--- src/rtl/reg_pipeline_if.sv ---
// Handshake bundle for reg_pipeline: upstream valid/ready/data, downstream valid/ready/data, occupancy.
// The master side drives items in and takes them out; the slave side is the pipeline itself.
interface reg_pipeline_if #(
  parameter int WIDTH = 8,
  parameter int DEPTH = 4
) ();
  logic                         in_valid;
  logic [WIDTH-1:0]             in_data;
  logic                         in_ready;
  logic                         out_valid;
  logic [WIDTH-1:0]             out_data;
  logic                         out_ready;
  logic [$clog2(DEPTH+1)-1:0]   occupancy;

  modport master (
    output in_valid, in_data, out_ready,
    input  in_ready, out_valid, out_data, occupancy
  );

  modport slave (
    input  in_valid, in_data, out_ready,
    output in_ready, out_valid, out_data, occupancy
  );
endinterface

--- src/rtl/reg_pipeline.sv ---
// DEPTH-stage valid/ready register pipeline with bubble collapse; DEPTH cycles from accept to output.
// Stalls propagate backwards only through full stages, combinationally from out_ready.
module reg_pipeline #(
  parameter int             WIDTH      = 8,
  parameter int             DEPTH      = 4,
  parameter logic [WIDTH-1:0] RESET_DATA = '0
) (
  input  logic              clk,
  input  logic              rst,
  input  logic              flush,
  reg_pipeline_if.slave     bus
);
  localparam int OCC_W = $clog2(DEPTH + 1);

  logic [DEPTH-1:0] vld_q, vld_d;
  logic [WIDTH-1:0] dat_q [DEPTH];
  logic [WIDTH-1:0] dat_d [DEPTH];
  logic [OCC_W-1:0] occ_q, occ_d;
  logic [DEPTH-1:0] rdy;

  // A stage is ready if it or any stage downstream of it is empty, or the sink accepts.
  always_comb begin : ready_chain
    logic r;
    r = !vld_q[DEPTH-1] || bus.out_ready;
    rdy = '0;
    rdy[DEPTH-1] = r;
    for (int i = DEPTH - 2; i >= 0; i--) begin
      r = !vld_q[i] || r;
      rdy[i] = r;
    end
  end

  always_comb begin
    vld_d = vld_q;
    dat_d = dat_q;
    if (flush) begin
      vld_d = '0;
    end else begin
      if (rdy[0]) begin
        vld_d[0] = bus.in_valid;
        if (bus.in_valid) dat_d[0] = bus.in_data;
      end
      for (int i = 1; i < DEPTH; i++) begin
        if (rdy[i]) begin
          vld_d[i] = vld_q[i-1];
          if (vld_q[i-1]) dat_d[i] = dat_q[i-1];
        end
      end
    end
    occ_d = '0;
    for (int i = 0; i < DEPTH; i++) begin
      occ_d = occ_d + OCC_W'(vld_d[i]);
    end
  end

  always_ff @(posedge clk) begin
    if (rst) begin
      vld_q <= '0;
      occ_q <= '0;
      for (int i = 0; i < DEPTH; i++) begin
        dat_q[i] <= RESET_DATA;
      end
    end else begin
      vld_q <= vld_d;
      occ_q <= occ_d;
      for (int i = 0; i < DEPTH; i++) begin
        dat_q[i] <= dat_d[i];
      end
    end
  end

  assign bus.in_ready  = rdy[0] && !flush && !rst;
  assign bus.out_valid = vld_q[DEPTH-1] && !flush && !rst;
  assign bus.out_data  = dat_q[DEPTH-1];
  assign bus.occupancy = occ_q;
endmodule

--- src/flat_wrapper.sv ---
// flat-port wrapper written by rule: the top's interface ports become plain ports
module reg_pipeline_flat 
#(
  parameter int             WIDTH      = 8,
  parameter int             DEPTH      = 4,
  parameter logic [WIDTH-1:0] RESET_DATA = '0
)
  (clk, rst, flush, bus_in_valid, bus_in_data, bus_out_ready, bus_in_ready, bus_out_valid, bus_out_data, bus_occupancy);
  reg_pipeline_if #(.WIDTH(WIDTH), .DEPTH(DEPTH)) bus_i ();
  input  logic clk;
  input  logic rst;
  input  logic flush;
  input wire logic [$bits(bus_i.in_valid)-1:0] bus_in_valid;
  input wire logic [$bits(bus_i.in_data)-1:0] bus_in_data;
  input wire logic [$bits(bus_i.out_ready)-1:0] bus_out_ready;
  output wire logic [$bits(bus_i.in_ready)-1:0] bus_in_ready;
  output wire logic [$bits(bus_i.out_valid)-1:0] bus_out_valid;
  output wire logic [$bits(bus_i.out_data)-1:0] bus_out_data;
  output wire logic [$bits(bus_i.occupancy)-1:0] bus_occupancy;
  assign bus_i.in_valid = bus_in_valid;
  assign bus_i.in_data = bus_in_data;
  assign bus_i.out_ready = bus_out_ready;
  assign bus_in_ready = bus_i.in_ready;
  assign bus_out_valid = bus_i.out_valid;
  assign bus_out_data = bus_i.out_data;
  assign bus_occupancy = bus_i.occupancy;
  reg_pipeline #(.WIDTH(WIDTH), .DEPTH(DEPTH), .RESET_DATA(RESET_DATA)) u_core (.clk(clk), .rst(rst), .flush(flush), .bus(bus_i));
endmodule
--- config.mk ---
export PLATFORM = ihp-sg13g2
export DESIGN_NAME = reg_pipeline_flat
export DESIGN_NICKNAME = d
export VERILOG_FILES = /design/src/rtl/reg_pipeline_if.sv /design/src/rtl/reg_pipeline.sv /design/src/flat_wrapper.sv
export SDC_FILE = /design/constraint.sdc
export NUM_CORES = 1
export LEC_CHECK = 0
export BUFFER_PORTS_ARGS = -buffer_cell sg13g2_buf_2
export CAP_MARGIN = 20
export CELL_PAD_IN_SITES_DETAIL_PLACEMENT = 0
export CELL_PAD_IN_SITES_GLOBAL_PLACEMENT = 1
export CORE_AREA = 18 18 101 104
export CTS_BUF_LIST = sg13g2_buf_4 sg13g2_buf_8
export DETAILED_ROUTE_END_ITERATION = 6
export DIE_AREA = 0 0 119 122
export HOLD_SLACK_MARGIN = 0.02
export PLACE_DENSITY_LB_ADDON = 0.3
export SETUP_SLACK_MARGIN = 0.15
export SLEW_MARGIN = 20
export SYNTH_ARGS = -nofsm -noshare
export SYNTH_HDL_FRONTEND = slang
export SYNTH_SLANG_ARGS = --single-unit
--- constraint.sdc ---
create_clock -name clk -period 3.4 [get_ports clk]
set_clock_uncertainty 0.15 [all_clocks]
set_input_delay 0 -clock clk [delete_from_list [all_inputs] [get_ports clk]]
set_output_delay 0 -clock clk [all_outputs]
set_load 0.05 [all_outputs]
### Word-level counts from Yosys, hierarchy flattened

Cells that the tools add are included.

* output and inout port bits: 13
* flip-flop bits (word level): 39
* logic and storage cells: 33
* input port bits: 13

* reductions and logical operators: 18
* bitwise logic cells: 1
* muxes and demuxes: 5
* $add $sub $neg: 3

Operators with widths (count)
* 3-bit AND reduction: 4
* 3-bit by 1-bit adder with 3-bit output: 2
* 1-bit zero test: 6
* 1-bit logical AND: 4
* 1-bit logical OR: 4
* 1-bit 2-to-1 mux: 4
* 4-bit 2-to-1 mux: 1
* 1-bit by 1-bit adder with 2-bit output: 1
* 1-bit inverter: 1

### Longest topological paths before layout

Gate-level depths: netlist of run 1.

* depth in word-level cells: 10
* mapped depth: 6
* depth with buffers taken out: 4

### Worst setup path after synthesis of run 1

OpenSTA, ideal clock, no wires.

* kind: register -> register
* start: register u_core.vld_q[2]
* end: register u_core.dat_q[19] (netlist bit)
* period minus slack after synthesis: 1131 ps
* data arrival time: 859 ps
* required time: 3128 ps
* setup time: 122 ps
* stages on the path, launching flop included: 7
* buffers on the path: 2
* slack: 2269 ps
* path through: dfrbpq_1 > nand3b_1 > buf_4 > o21ai_1 > buf_2 > mux2_1 > nor2b_1

* longest elaborated chain between the ends: 4

Ends and longest elaborated chain
* start: declaration: RTL line reg_pipeline.sv:15 `logic [DEPTH-1:0] vld_q, vld_d;`
* start signal: assignment: RTL line reg_pipeline.sv:64 `vld_q <= vld_d;`
* 1-bit zero test: RTL line reg_pipeline.sv:28 `r = !vld_q[i] || r;`
* 1-bit logical OR (2 in series): RTL line reg_pipeline.sv:28
* 3-bit AND reduction (no line)
* end signal: indexed assignment: RTL line reg_pipeline.sv:67 `dat_q[i] <= dat_d[i];`
* end: declaration: RTL line reg_pipeline.sv:16 `logic [WIDTH-1:0] dat_q [DEPTH];`

Every way passes these cells.
A chain may end at the register's enable or synchronous reset.

### Worst setup path in the final report of run 1

* start: register u_core.vld_q[2]
* end: register u_core.dat_q[10] (netlist bit)

* longest elaborated chain between the ends: 3

Ends and longest elaborated chain (RTL line)
* 1-bit zero test: reg_pipeline.sv:28
* 1-bit logical OR: reg_pipeline.sv:28
* 3-bit AND reduction (no line)

Every way passes these cells.

==> flow_summary.json, run 1 <==
{
  "cts_sinks": 39,
  "finalHoldViolations": 0,
  "dp.cells": 236,
  "critical-path-top-delay-family": "simple AND/OR/NAND/NOR gates",
  "placed_area_mm2": 0.00382,
  "tap_cells": 0,
  "clk_latency_ns": 0.22,
  "synth_cell_types": 25,
  "ioPinCount": 26,
  "drt-initial-drc-count": 42,
  "cts_max_path_buffers": 2,
  "syn2layout_area_growth_pct": 24.1,
  "arrival_ns": 1.41,
  "cp_max_fo": 8,
  "cts_made_buffers": 9,
  "powerDensity_mw_per_mm2": 205,
  "dieArea_mm2": 0.0145,
  "antenna_found_initial": 0,
  "cpMostUsedCell": "nand3b_1",
  "dp_hpwl_um": 3530,
  "final_util_pct": 61.9,
  "ant_nets": 0,
  "final.setup.tns_ns": 0,
  "grt_pass1_wl_um": 7710,
  "status": "finished, final reports clean",
  "wire_per_inst_um": 17.5,
  "drc": 0,
  "die_h_um": 122,
  "layout-drive-gt1-share_pct": 13.3,
  "yosysMostFrequentCell": "dfrbpq_1",
  "synthesis.area_mm2": 0.00343,
  "rsz0062_at_grt": "false",
  "synthFlopType": "dfrbpq_1",
  "slew_headroom_pct": 80.6,
  "tightest_slew_ns": 0.486,
  "cts_tree": "built",
  "worst_path_max_delay_cell": "nand3b_1",
  "fin_area_mm2": 0.00425,
  "synth_top_area_share_pct": 55.8,
  "drv_fanout": 0,
  "netlist_instances": 184,
  "path_buf_inv": 1,
  "cts_resized": 0,
  "portBuffers": 25,
  "initial_core_util_pct": 49.9,
  "vdd_drop_max_mv": 1.63,
  "max_freq_mhz": 684,
  "clock-root-buffer": "buf_4",
  "worst_hold_slack_ns": 0.149,
  "rows": 22,
  "antenna_cells": 0,
  "drv_slew": 0,
  "fillCellCount": 366,
  "multi_input_area_mm2": 0.00132,
  "setup_violations": 0,
  "vias": 1229,
  "seq_area_frac_synth_pct": 55.8,
  "htreeDepth": 3,
  "instances_no_fill": 264,
  "path_cells": "nand3b_1, buf_1, nand3b_1, mux2_1, nor2b_1",
  "post-route-period-util_pct": 43.0,
  "max_cap_violations": 0,
  "dr.pass1.iters": 4,
  "track_usage_pct": 4.95,
  "yosysTopAreaCell": "dfrbpq_1",
  "grt_max_degree": 9,
  "final_nets": 278,
  "core_area_mm2": 0.00687,
  "required_ns": 3.35,
  "finalWorstPathRequiredPeriod_ns": 1.46,
  "gp_congestion": 0.472,
  "die_w_um": 119,
  "wl_um": 4630,
  "crit_path_max_incr_delay_ns": 0.41,
  "path_clk_slew_ns": 0.04,
  "synthTopCellsByCount": "39 x dfrbpq_1, 35 x nor2b_1, 24 x mux2_1, 17 x nand2_1",
  "worstSetupStartpointType": "flop",
  "seqCellArea_mm2": 0.00191,
  "ys_ff_latch": 39,
  "synth_warnings": 1,
  "syn_avg_cell_area_um2": 18.6,
  "synth_area_leaders": "dfrbpq_1 56%, mux2_1 13%, nor2b_1 9.3%",
  "grt_overflow": 0,
  "viasPerCell": 4.66,
  "grt_pass1_vias": 1328,
  "critPathKind": "flop to flop",
  "worst_setup_path_end_kind": "flop",
  "leakagePower_uw": 0.183,
  "hp-class": "flop to flop"
}
## through the flow
stage	power [µW]	setup slack [ns]
after floorplan	666	2.27
after global placement	675	1.96
after detailed placement	676	1.93
after CTS	881	1.92
after global routing	908	1.78
final	873	1.94
## worst reg2reg max path, stage by stage (launching register included)
cell and delay (ns):
dfrbpq_1 0.22, nand3b_1 0.08, buf_1 0.16, nand3b_1 0.41, mux2_1 0.22, nor2b_1 0.10
## where the power goes
part | internal, µW | total, µW | switching [µW]
Sequential | 628 | 630 | 1.83
Combinational | 29.0 | 51.3 | 22.3
Clock | 97.6 | 192 | 94.2
Total | 754 | 873 | 118
## repair_timing
| item | 4_1_cts | 5_1_grt |
|---|---|---|
| setup buffers | 0 | 0 |
| hold buffers | 18 | 0 |
| endpoints found under the hold margin | 16 | 0 |
## placed cells by master, fill, tap and decap left out
cell type,instances
o21ai_1,4
nor2_1,5
buf_4,9
inv_1,4
a21oi_1,14
nor3_1,2
and4_1,1
a221oi_1,2
buf_2,25
tiehi,39
nand2_1,17
nor4_1,1
xnor2_1,1
nand4_1,2
nand2b_1,1
xor2_1,1
nor2b_2,1
dlygate4sd3_1,18
nand3_1,1
or2_1,3
and2_1,4
nand3b_1,2
nor2b_1,35
buf_1,9
mux2_1,24
dfrbpq_1,39
## path summary, 6_finish.rpt
check	from	end	slack, ns	cells after the start
worst max-delay path	u_core.vld_q[2]$_SDFF_PP0_	u_core.dat_q[10]$_SDFFE_PP0P_	1.94	5
worst min-delay path	u_core.bus.out_data[3]$_SDFFE_PP0P_	u_core.bus.out_data[3]$_SDFFE_PP0P_	0.15	2
worst max register to register	u_core.vld_q[2]$_SDFF_PP0_	u_core.dat_q[10]$_SDFFE_PP0P_	1.94	5
worst min register to register	u_core.bus.out_data[3]$_SDFFE_PP0P_	u_core.bus.out_data[3]$_SDFFE_PP0P_	0.15	2
## final cells by class
type / count / area share [%]
flip-flops and latches: 39 / 44.9
multi-input cells: 121 / 31.0
repair buffers: 52 / 13.8
tie cells: 39 / 6.66
clock buffers: 9 / 3.07
inverters: 3 / 0.384
clock inverters: 1 / 0.128
## routing by layer
metal | global-route usage (%) | share of wire [%] | vias up | wire, µm
Metal2 | 12.1 | 55 | 464 | 2550
Metal3 | 8.20 | 43 | 11 | 1980
Metal5 | 0 | 1.3 | - | 58
Metal1 | - | - | 750 | -
Metal4 | 0 | 0.86 | 4 | 40
## kinds of logic after synthesis
group           share of synthesized area, %
compound gates                          5.61
xor+xnor                               0.847
buf+inv                                 5.51
flops                                   55.8
mux                                     12.7
other cells                            0.212
simple gates                            19.3
## state kept, by name, indices dropped and copies added (netlist names)
signal	flops
u_core.dat_q	24
u_core.vld_q	4
u_core.bus.out_data	8
u_core.bus.occupancy	3
No activity file was read; power rests on OpenSTA's default activity.
==> run 2, diff against run 1 <==
CORE_AREA = 18 18 104 107   (was 18 18 101 104)
DIE_AREA = 0 0 122 125   (was 0 0 119 122)
clock period = 1.4 ns   (was 3.4 ns; I/O delays follow)
==> run 2 against run 1 <==
Compared with the run above:
- final area fell by 0.73%
- register-to-register slack got worse by 1.7 ns
- sequential cell count is the same
- die area rose by 5.0%
- first-iteration DRC count shrank 7.1%
- critical path depth grew 2
- hold slack got worse by 0.00099 ns
- largest power group unchanged
==> flow_summary.json, run 2 (synthesis gave the netlist of run 1 again) <==
{
  "status": "finished, final reports clean",
  "portBuffers": 25,
  "grt_max_degree": 9,
  "cp_max_fo": 8,
  "top_register": "u_core.dat_q",
  "largest_reg_flops": 24,
  "syn2layout_area_growth_pct": 23.2,
  "finalWorstPathRequiredPeriod_ns": 1.23,
  "required_ns": 1.36,
  "die_h_um": 125,
  "worstSetupStartpointType": "primary input",
  "clock-root-buffer": "buf_4",
  "vdd_drop_max_mv": 4.44,
  "gp_congestion": 0.467,
  "post-route-period-util_pct": 87.6,
  "final_nets": 278,
  "tightest_slew_ns": 0.227,
  "rows": 23,
  "dieArea_mm2": 0.0153,
  "max_cap_violations": 0,
  "fillCellCount": 400,
  "wire_per_inst_um": 17.7,
  "layout-drive-gt1-share_pct": 14.4,
  "arrival_ns": 1.19,
  "antenna_cells": 0,
  "cts_made_buffers": 9,
  "vias": 1265,
  "final.setup.tns_ns": 0,
  "leakagePower_uw": 0.222,
  "drt-initial-drc-count": 39,
  "clk_latency_ns": 0.22,
  "drv_fanout": 0,
  "layout_common_cells": "39 x dfrbpq_1, 39 x tiehi, 34 x nor2b_1, 24 x mux2_1, 24 x buf_2",
  "die_w_um": 122,
  "instances_no_fill": 264,
  "finalHoldViolations": 0,
  "ant_nets": 0,
  "initial_core_util_pct": 46.1,
  "dp.cells": 239,
  "worst_setup_path_end_kind": "flop",
  "wl_um": 4680,
  "drv_slew": 0,
  "dr.pass1.iters": 4,
  "grt_pass1_wl_um": 7570,
  "ioPinCount": 26,
  "antenna_found_initial": 0,
  "dp_hpwl_um": 3590,
  "powerDensity_mw_per_mm2": 502,
  "track_usage_pct": 4.55,
  "cts_tree": "built",
  "hp-class": "flop to flop",
  "core_area_mm2": 0.00743,
  "cts_sinks": 39,
  "tap_cells": 0,
  "grt_pass1_vias": 1311,
  "max_freq_mhz": 816,
  "rsz0062_at_grt": "false",
  "cts_max_path_buffers": 2,
  "path_clk_slew_ns": 0.04,
  "htreeDepth": 3,
  "drc": 0,
  "setup_violations": 0,
  "slew_headroom_pct": 90.9,
  "grt_overflow": 0,
  "critPathKind": "primary input to flop",
  "viasPerCell": 4.79
}
[run 2: changes by cell type in the layout (fill, tap and decap cells not counted)]
cell,before,now
nor2b_1,35,34
buf_2,25,24
buf_4,9,12
nor2b_2,1,2
dlygate4sd3_1,18,12
buf_1,9,13
[run 2: timing repair]
| item | 4_1_cts | 5_1_grt |
|---|---|---|
| gates resized for setup | 1 | 3 |
| setup buffers | 1 | 2 |
| endpoints found under the hold margin | 16 | 0 |
| setup endpoints to repair | 17 | 25 |
| pin swaps | 2 | 1 |
| hold buffers | 12 | 0 |
[run 2: layout make-up]
type                    instances  area [µm²]  area share (%)
clock buffers                   9         131            3.10
clock inverters                 1        5.44           0.129
inverters                       3        16.3           0.387
multi-input cells             121        1320            31.3
flip-flops and latches         39        1910            45.3
tie cells                      39         283            6.71
repair buffers                 52         552            13.1
[run 2: worst paths after layout]
check / from / endpoint / slack [ns] / depth (start not counted)
worst max register to register: u_core.vld_q[2]$_SDFF_PP0_ / u_core.dat_q[20]$_SDFFE_PP0P_ / 0.20 / 5
worst min register to register: u_core.dat_q[13]$_SDFFE_PP0P_ / u_core.bus.out_data[5]$_SDFFE_PP0P_ / 0.15 / 2
worst max-delay path: bus_out_ready / u_core.dat_q[20]$_SDFFE_PP0P_ / 0.17 / 7
worst min-delay path: u_core.dat_q[13]$_SDFFE_PP0P_ / u_core.bus.out_data[5]$_SDFFE_PP0P_ / 0.15 / 2
[run 2: metal layers]
metal | global-route usage, % | up-vias | wire length (µm)
Metal5 | 0 | - | 0
Metal4 | 0 | 0 | 25
Metal3 | 7.37 | 8 | 2020
Metal2 | 11.2 | 505 | 2630
Metal1 | - | 752 | -
[run 2: critical path, cell delays in order]
cell	delay, ns
dlygate4sd3_1	0.36
buf_2	0.09
nand3b_1	0.19
o21ai_1	0.14
buf_4	0.16
mux2_1	0.17
nor2b_1	0.07
[run 2: where the power goes]
part,total (µW),switching (µW),internal [µW]
Clock,473,236,237
Combinational,117,54.0,63.3
Sequential,1530,4.77,1520
[run 2: metrics by stage]
step           utilization [%]  area [µm²]  total power, µW  hold slack, ns  setup slack, ns
5_1_grt                   56.8        4220             2190           0.163            0.119
2_1_floorplan                -        3700             1620         -0.0111            0.269
6_report                  56.8        4220             2120           0.148            0.174
4_1_cts                   56.4        4190             2140           0.152            0.153
3_3_place_gp              51.7        3840             1640          0.0809            0.154
3_5_place_dp              51.7        3840             1640          0.0913            0.109
==> run 3, diff against run 2 <==
CORE_AREA = 18 18 109 112   (was 18 18 104 107)
DIE_AREA = 0 0 127 130   (was 0 0 122 125)
clock period = 1.1 ns   (was 1.4 ns; I/O delays follow)
==> run 3 against run 2 <==
Compared with the run above:
- critical endpoint is now u_core.dat_q[23]$_SDFFE_PP0P_
- final area grew 9.8%
- hold slack lost 0.12 ns
- the flow now finishes with violations (setup timing)
- clock-buffer cell count is the same
- global-route usage grew 0.072 points
- sequential power grew 27%
==> flow_summary.json, run 3 (synthesis gave the netlist of run 1 again) <==
{
  "status": "finished, violations left",
  "violations": "setup timing",
  "die_h_um": 130,
  "grt_pass1_wl_um": 8420,
  "tightest_slew_ns": 0.203,
  "dieArea_mm2": 0.0165,
  "track_usage_pct": 4.62,
  "dp_hpwl_um": 3650,
  "wire_per_inst_um": 17.5,
  "rows": 24,
  "fillCellCount": 448,
  "r2r_start": "u_core.vld_q[3]$_SDFF_PP0_",
  "antenna_cells": 0,
  "worst_setup_path_end_kind": "flop",
  "fin_area_mm2": 0.00463,
  "final_nets": 297,
  "vdd_drop_max_mv": 4.96,
  "antenna_found_initial": 0,
  "wl_um": 5060,
  "post-route-period-util_pct": 103,
  "drc": 0,
  "cts_made_buffers": 9,
  "powerDensity_mw_per_mm2": 596,
  "max_cap_violations": 0,
  "layout_common_cells": "39 x tiehi, 37 x dfrbpq_1, 33 x nor2b_1, 28 x buf_2, 24 x mux2_1",
  "seqCellArea_mm2": 0.00191,
  "leakagePower_uw": 0.252,
  "htreeDepth": 3,
  "gp_congestion": 0.471,
  "drv_fanout": 0,
  "syn2layout_area_growth_pct": 35.3,
  "worst_slack_ns": -0.0309,
  "finalHoldViolations": 0,
  "clk_latency_ns": 0.23,
  "cts_tree": "built",
  "core_area_mm2": 0.00823,
  "path_clk_slew_ns": 0.04,
  "finalWorstPathRequiredPeriod_ns": 1.13,
  "setup_violations": 19,
  "hp-start": "bus_out_ready",
  "drt-initial-drc-count": 63,
  "ant_nets": 0,
  "rsz0062_at_grt": "true",
  "crit_start": "u_core.vld_q[3]$_SDFF_PP0_",
  "dp.cells": 246,
  "grt_overflow": 0,
  "grt_max_degree": 9,
  "hp-class": "primary input to flop",
  "worstSetupStartpointType": "flop",
  "cts_max_path_buffers": 2,
  "final_util_pct": 56.3,
  "final_common_cell": "tiehi",
  "top_register": "u_core.dat_q",
  "power.total_uw": 2760,
  "initial_core_util_pct": 41.6,
  "multi_input_area_mm2": 0.00143,
  "max_freq_mhz": 884,
  "slew_headroom_pct": 91.9,
  "tap_cells": 0,
  "placed_area_mm2": 0.00394,
  "instances_no_fill": 289,
  "clock-root-buffer": "buf_4",
  "cts_sinks": 39,
  "die_w_um": 127,
  "vias": 1365,
  "arrival_ns": 1.09,
  "required_ns": 1.06,
  "drv_slew": 0,
  "worst_hold_slack_ns": 0.0279,
  "ioPinCount": 26,
  "largest_reg_flops": 24,
  "portBuffers": 25,
  "layout-drive-gt1-share_pct": 26.3,
  "grt_pass1_vias": 1475,
  "viasPerCell": 4.72,
  "dr.pass1.iters": 4,
  "cp_max_fo": 8,
  "critPathKind": "flop to flop"
}
run 3: per-stage QoR:
| step | setup WS [ns] | TNS, ns |
|---|---|---|
| 3_5_place_dp | -0.105 | -1.03 |
| 4_1_cts | -0.0270 | -0.274 |
| 3_3_place_gp | -0.0693 | -0.546 |
| 5_1_grt | -0.115 | -2.39 |
| 6_report | -0.0309 | -0.408 |
| 2_1_floorplan | -0.000973 | -0.00766 |
run 3: worst paths after layout:
check	endpoint	slack, ns	cells after the start
worst max-delay path	u_core.dat_q[23]$_SDFFE_PP0P_	-0.03	5
worst min-delay path	u_core.vld_q[2]$_SDFF_PP0_	0.03	4
worst max register to register	u_core.dat_q[23]$_SDFFE_PP0P_	-0.03	5
worst min register to register	u_core.bus.out_data[3]$_SDFFE_PP0P_	0.15	2
run 3: critical path, stage by stage (launching register included):
cell and delay [ns]:
dfrbpq_2 0.20, nand3b_1 0.14, o21ai_1 0.18, buf_8 0.13, mux2_1 0.15, nor2b_1 0.07
run 3: per-layer routing:
metal	GRT usage, %	wire length, µm	part of all wire [%]
Metal2	11.1	2710	54
Metal5	0	0	0
Metal4	0	81	1.6
Metal3	7.73	2260	45
run 3: final cells by class:
| class | instances | share of cell area, % |
|---|---|---|
| tie | 39 | 6.11 |
| multi-input combinational | 121 | 30.9 |
| clock buffer | 9 | 2.82 |
| sequential | 39 | 41.3 |
| clock inverter | 7 | 0.822 |
| inverter | 3 | 0.352 |
| timing repair buffer | 71 | 17.7 |
run 3: what timing repair did:
action                     in CTS  in global routing
setup endpoints to repair      37                 40
gates resized for setup        20                 21
pin swaps                      26                 12
setup buffers                   8                  5
hold buffers                   14                  0
hold endpoints to repair       22                  0
run 3: power breakdown:
group	internal [µW]	total [µW]	switching (µW)
combinational	92.5	167	74.8
sequential	1940	1940	5.64
clock	319	650	331
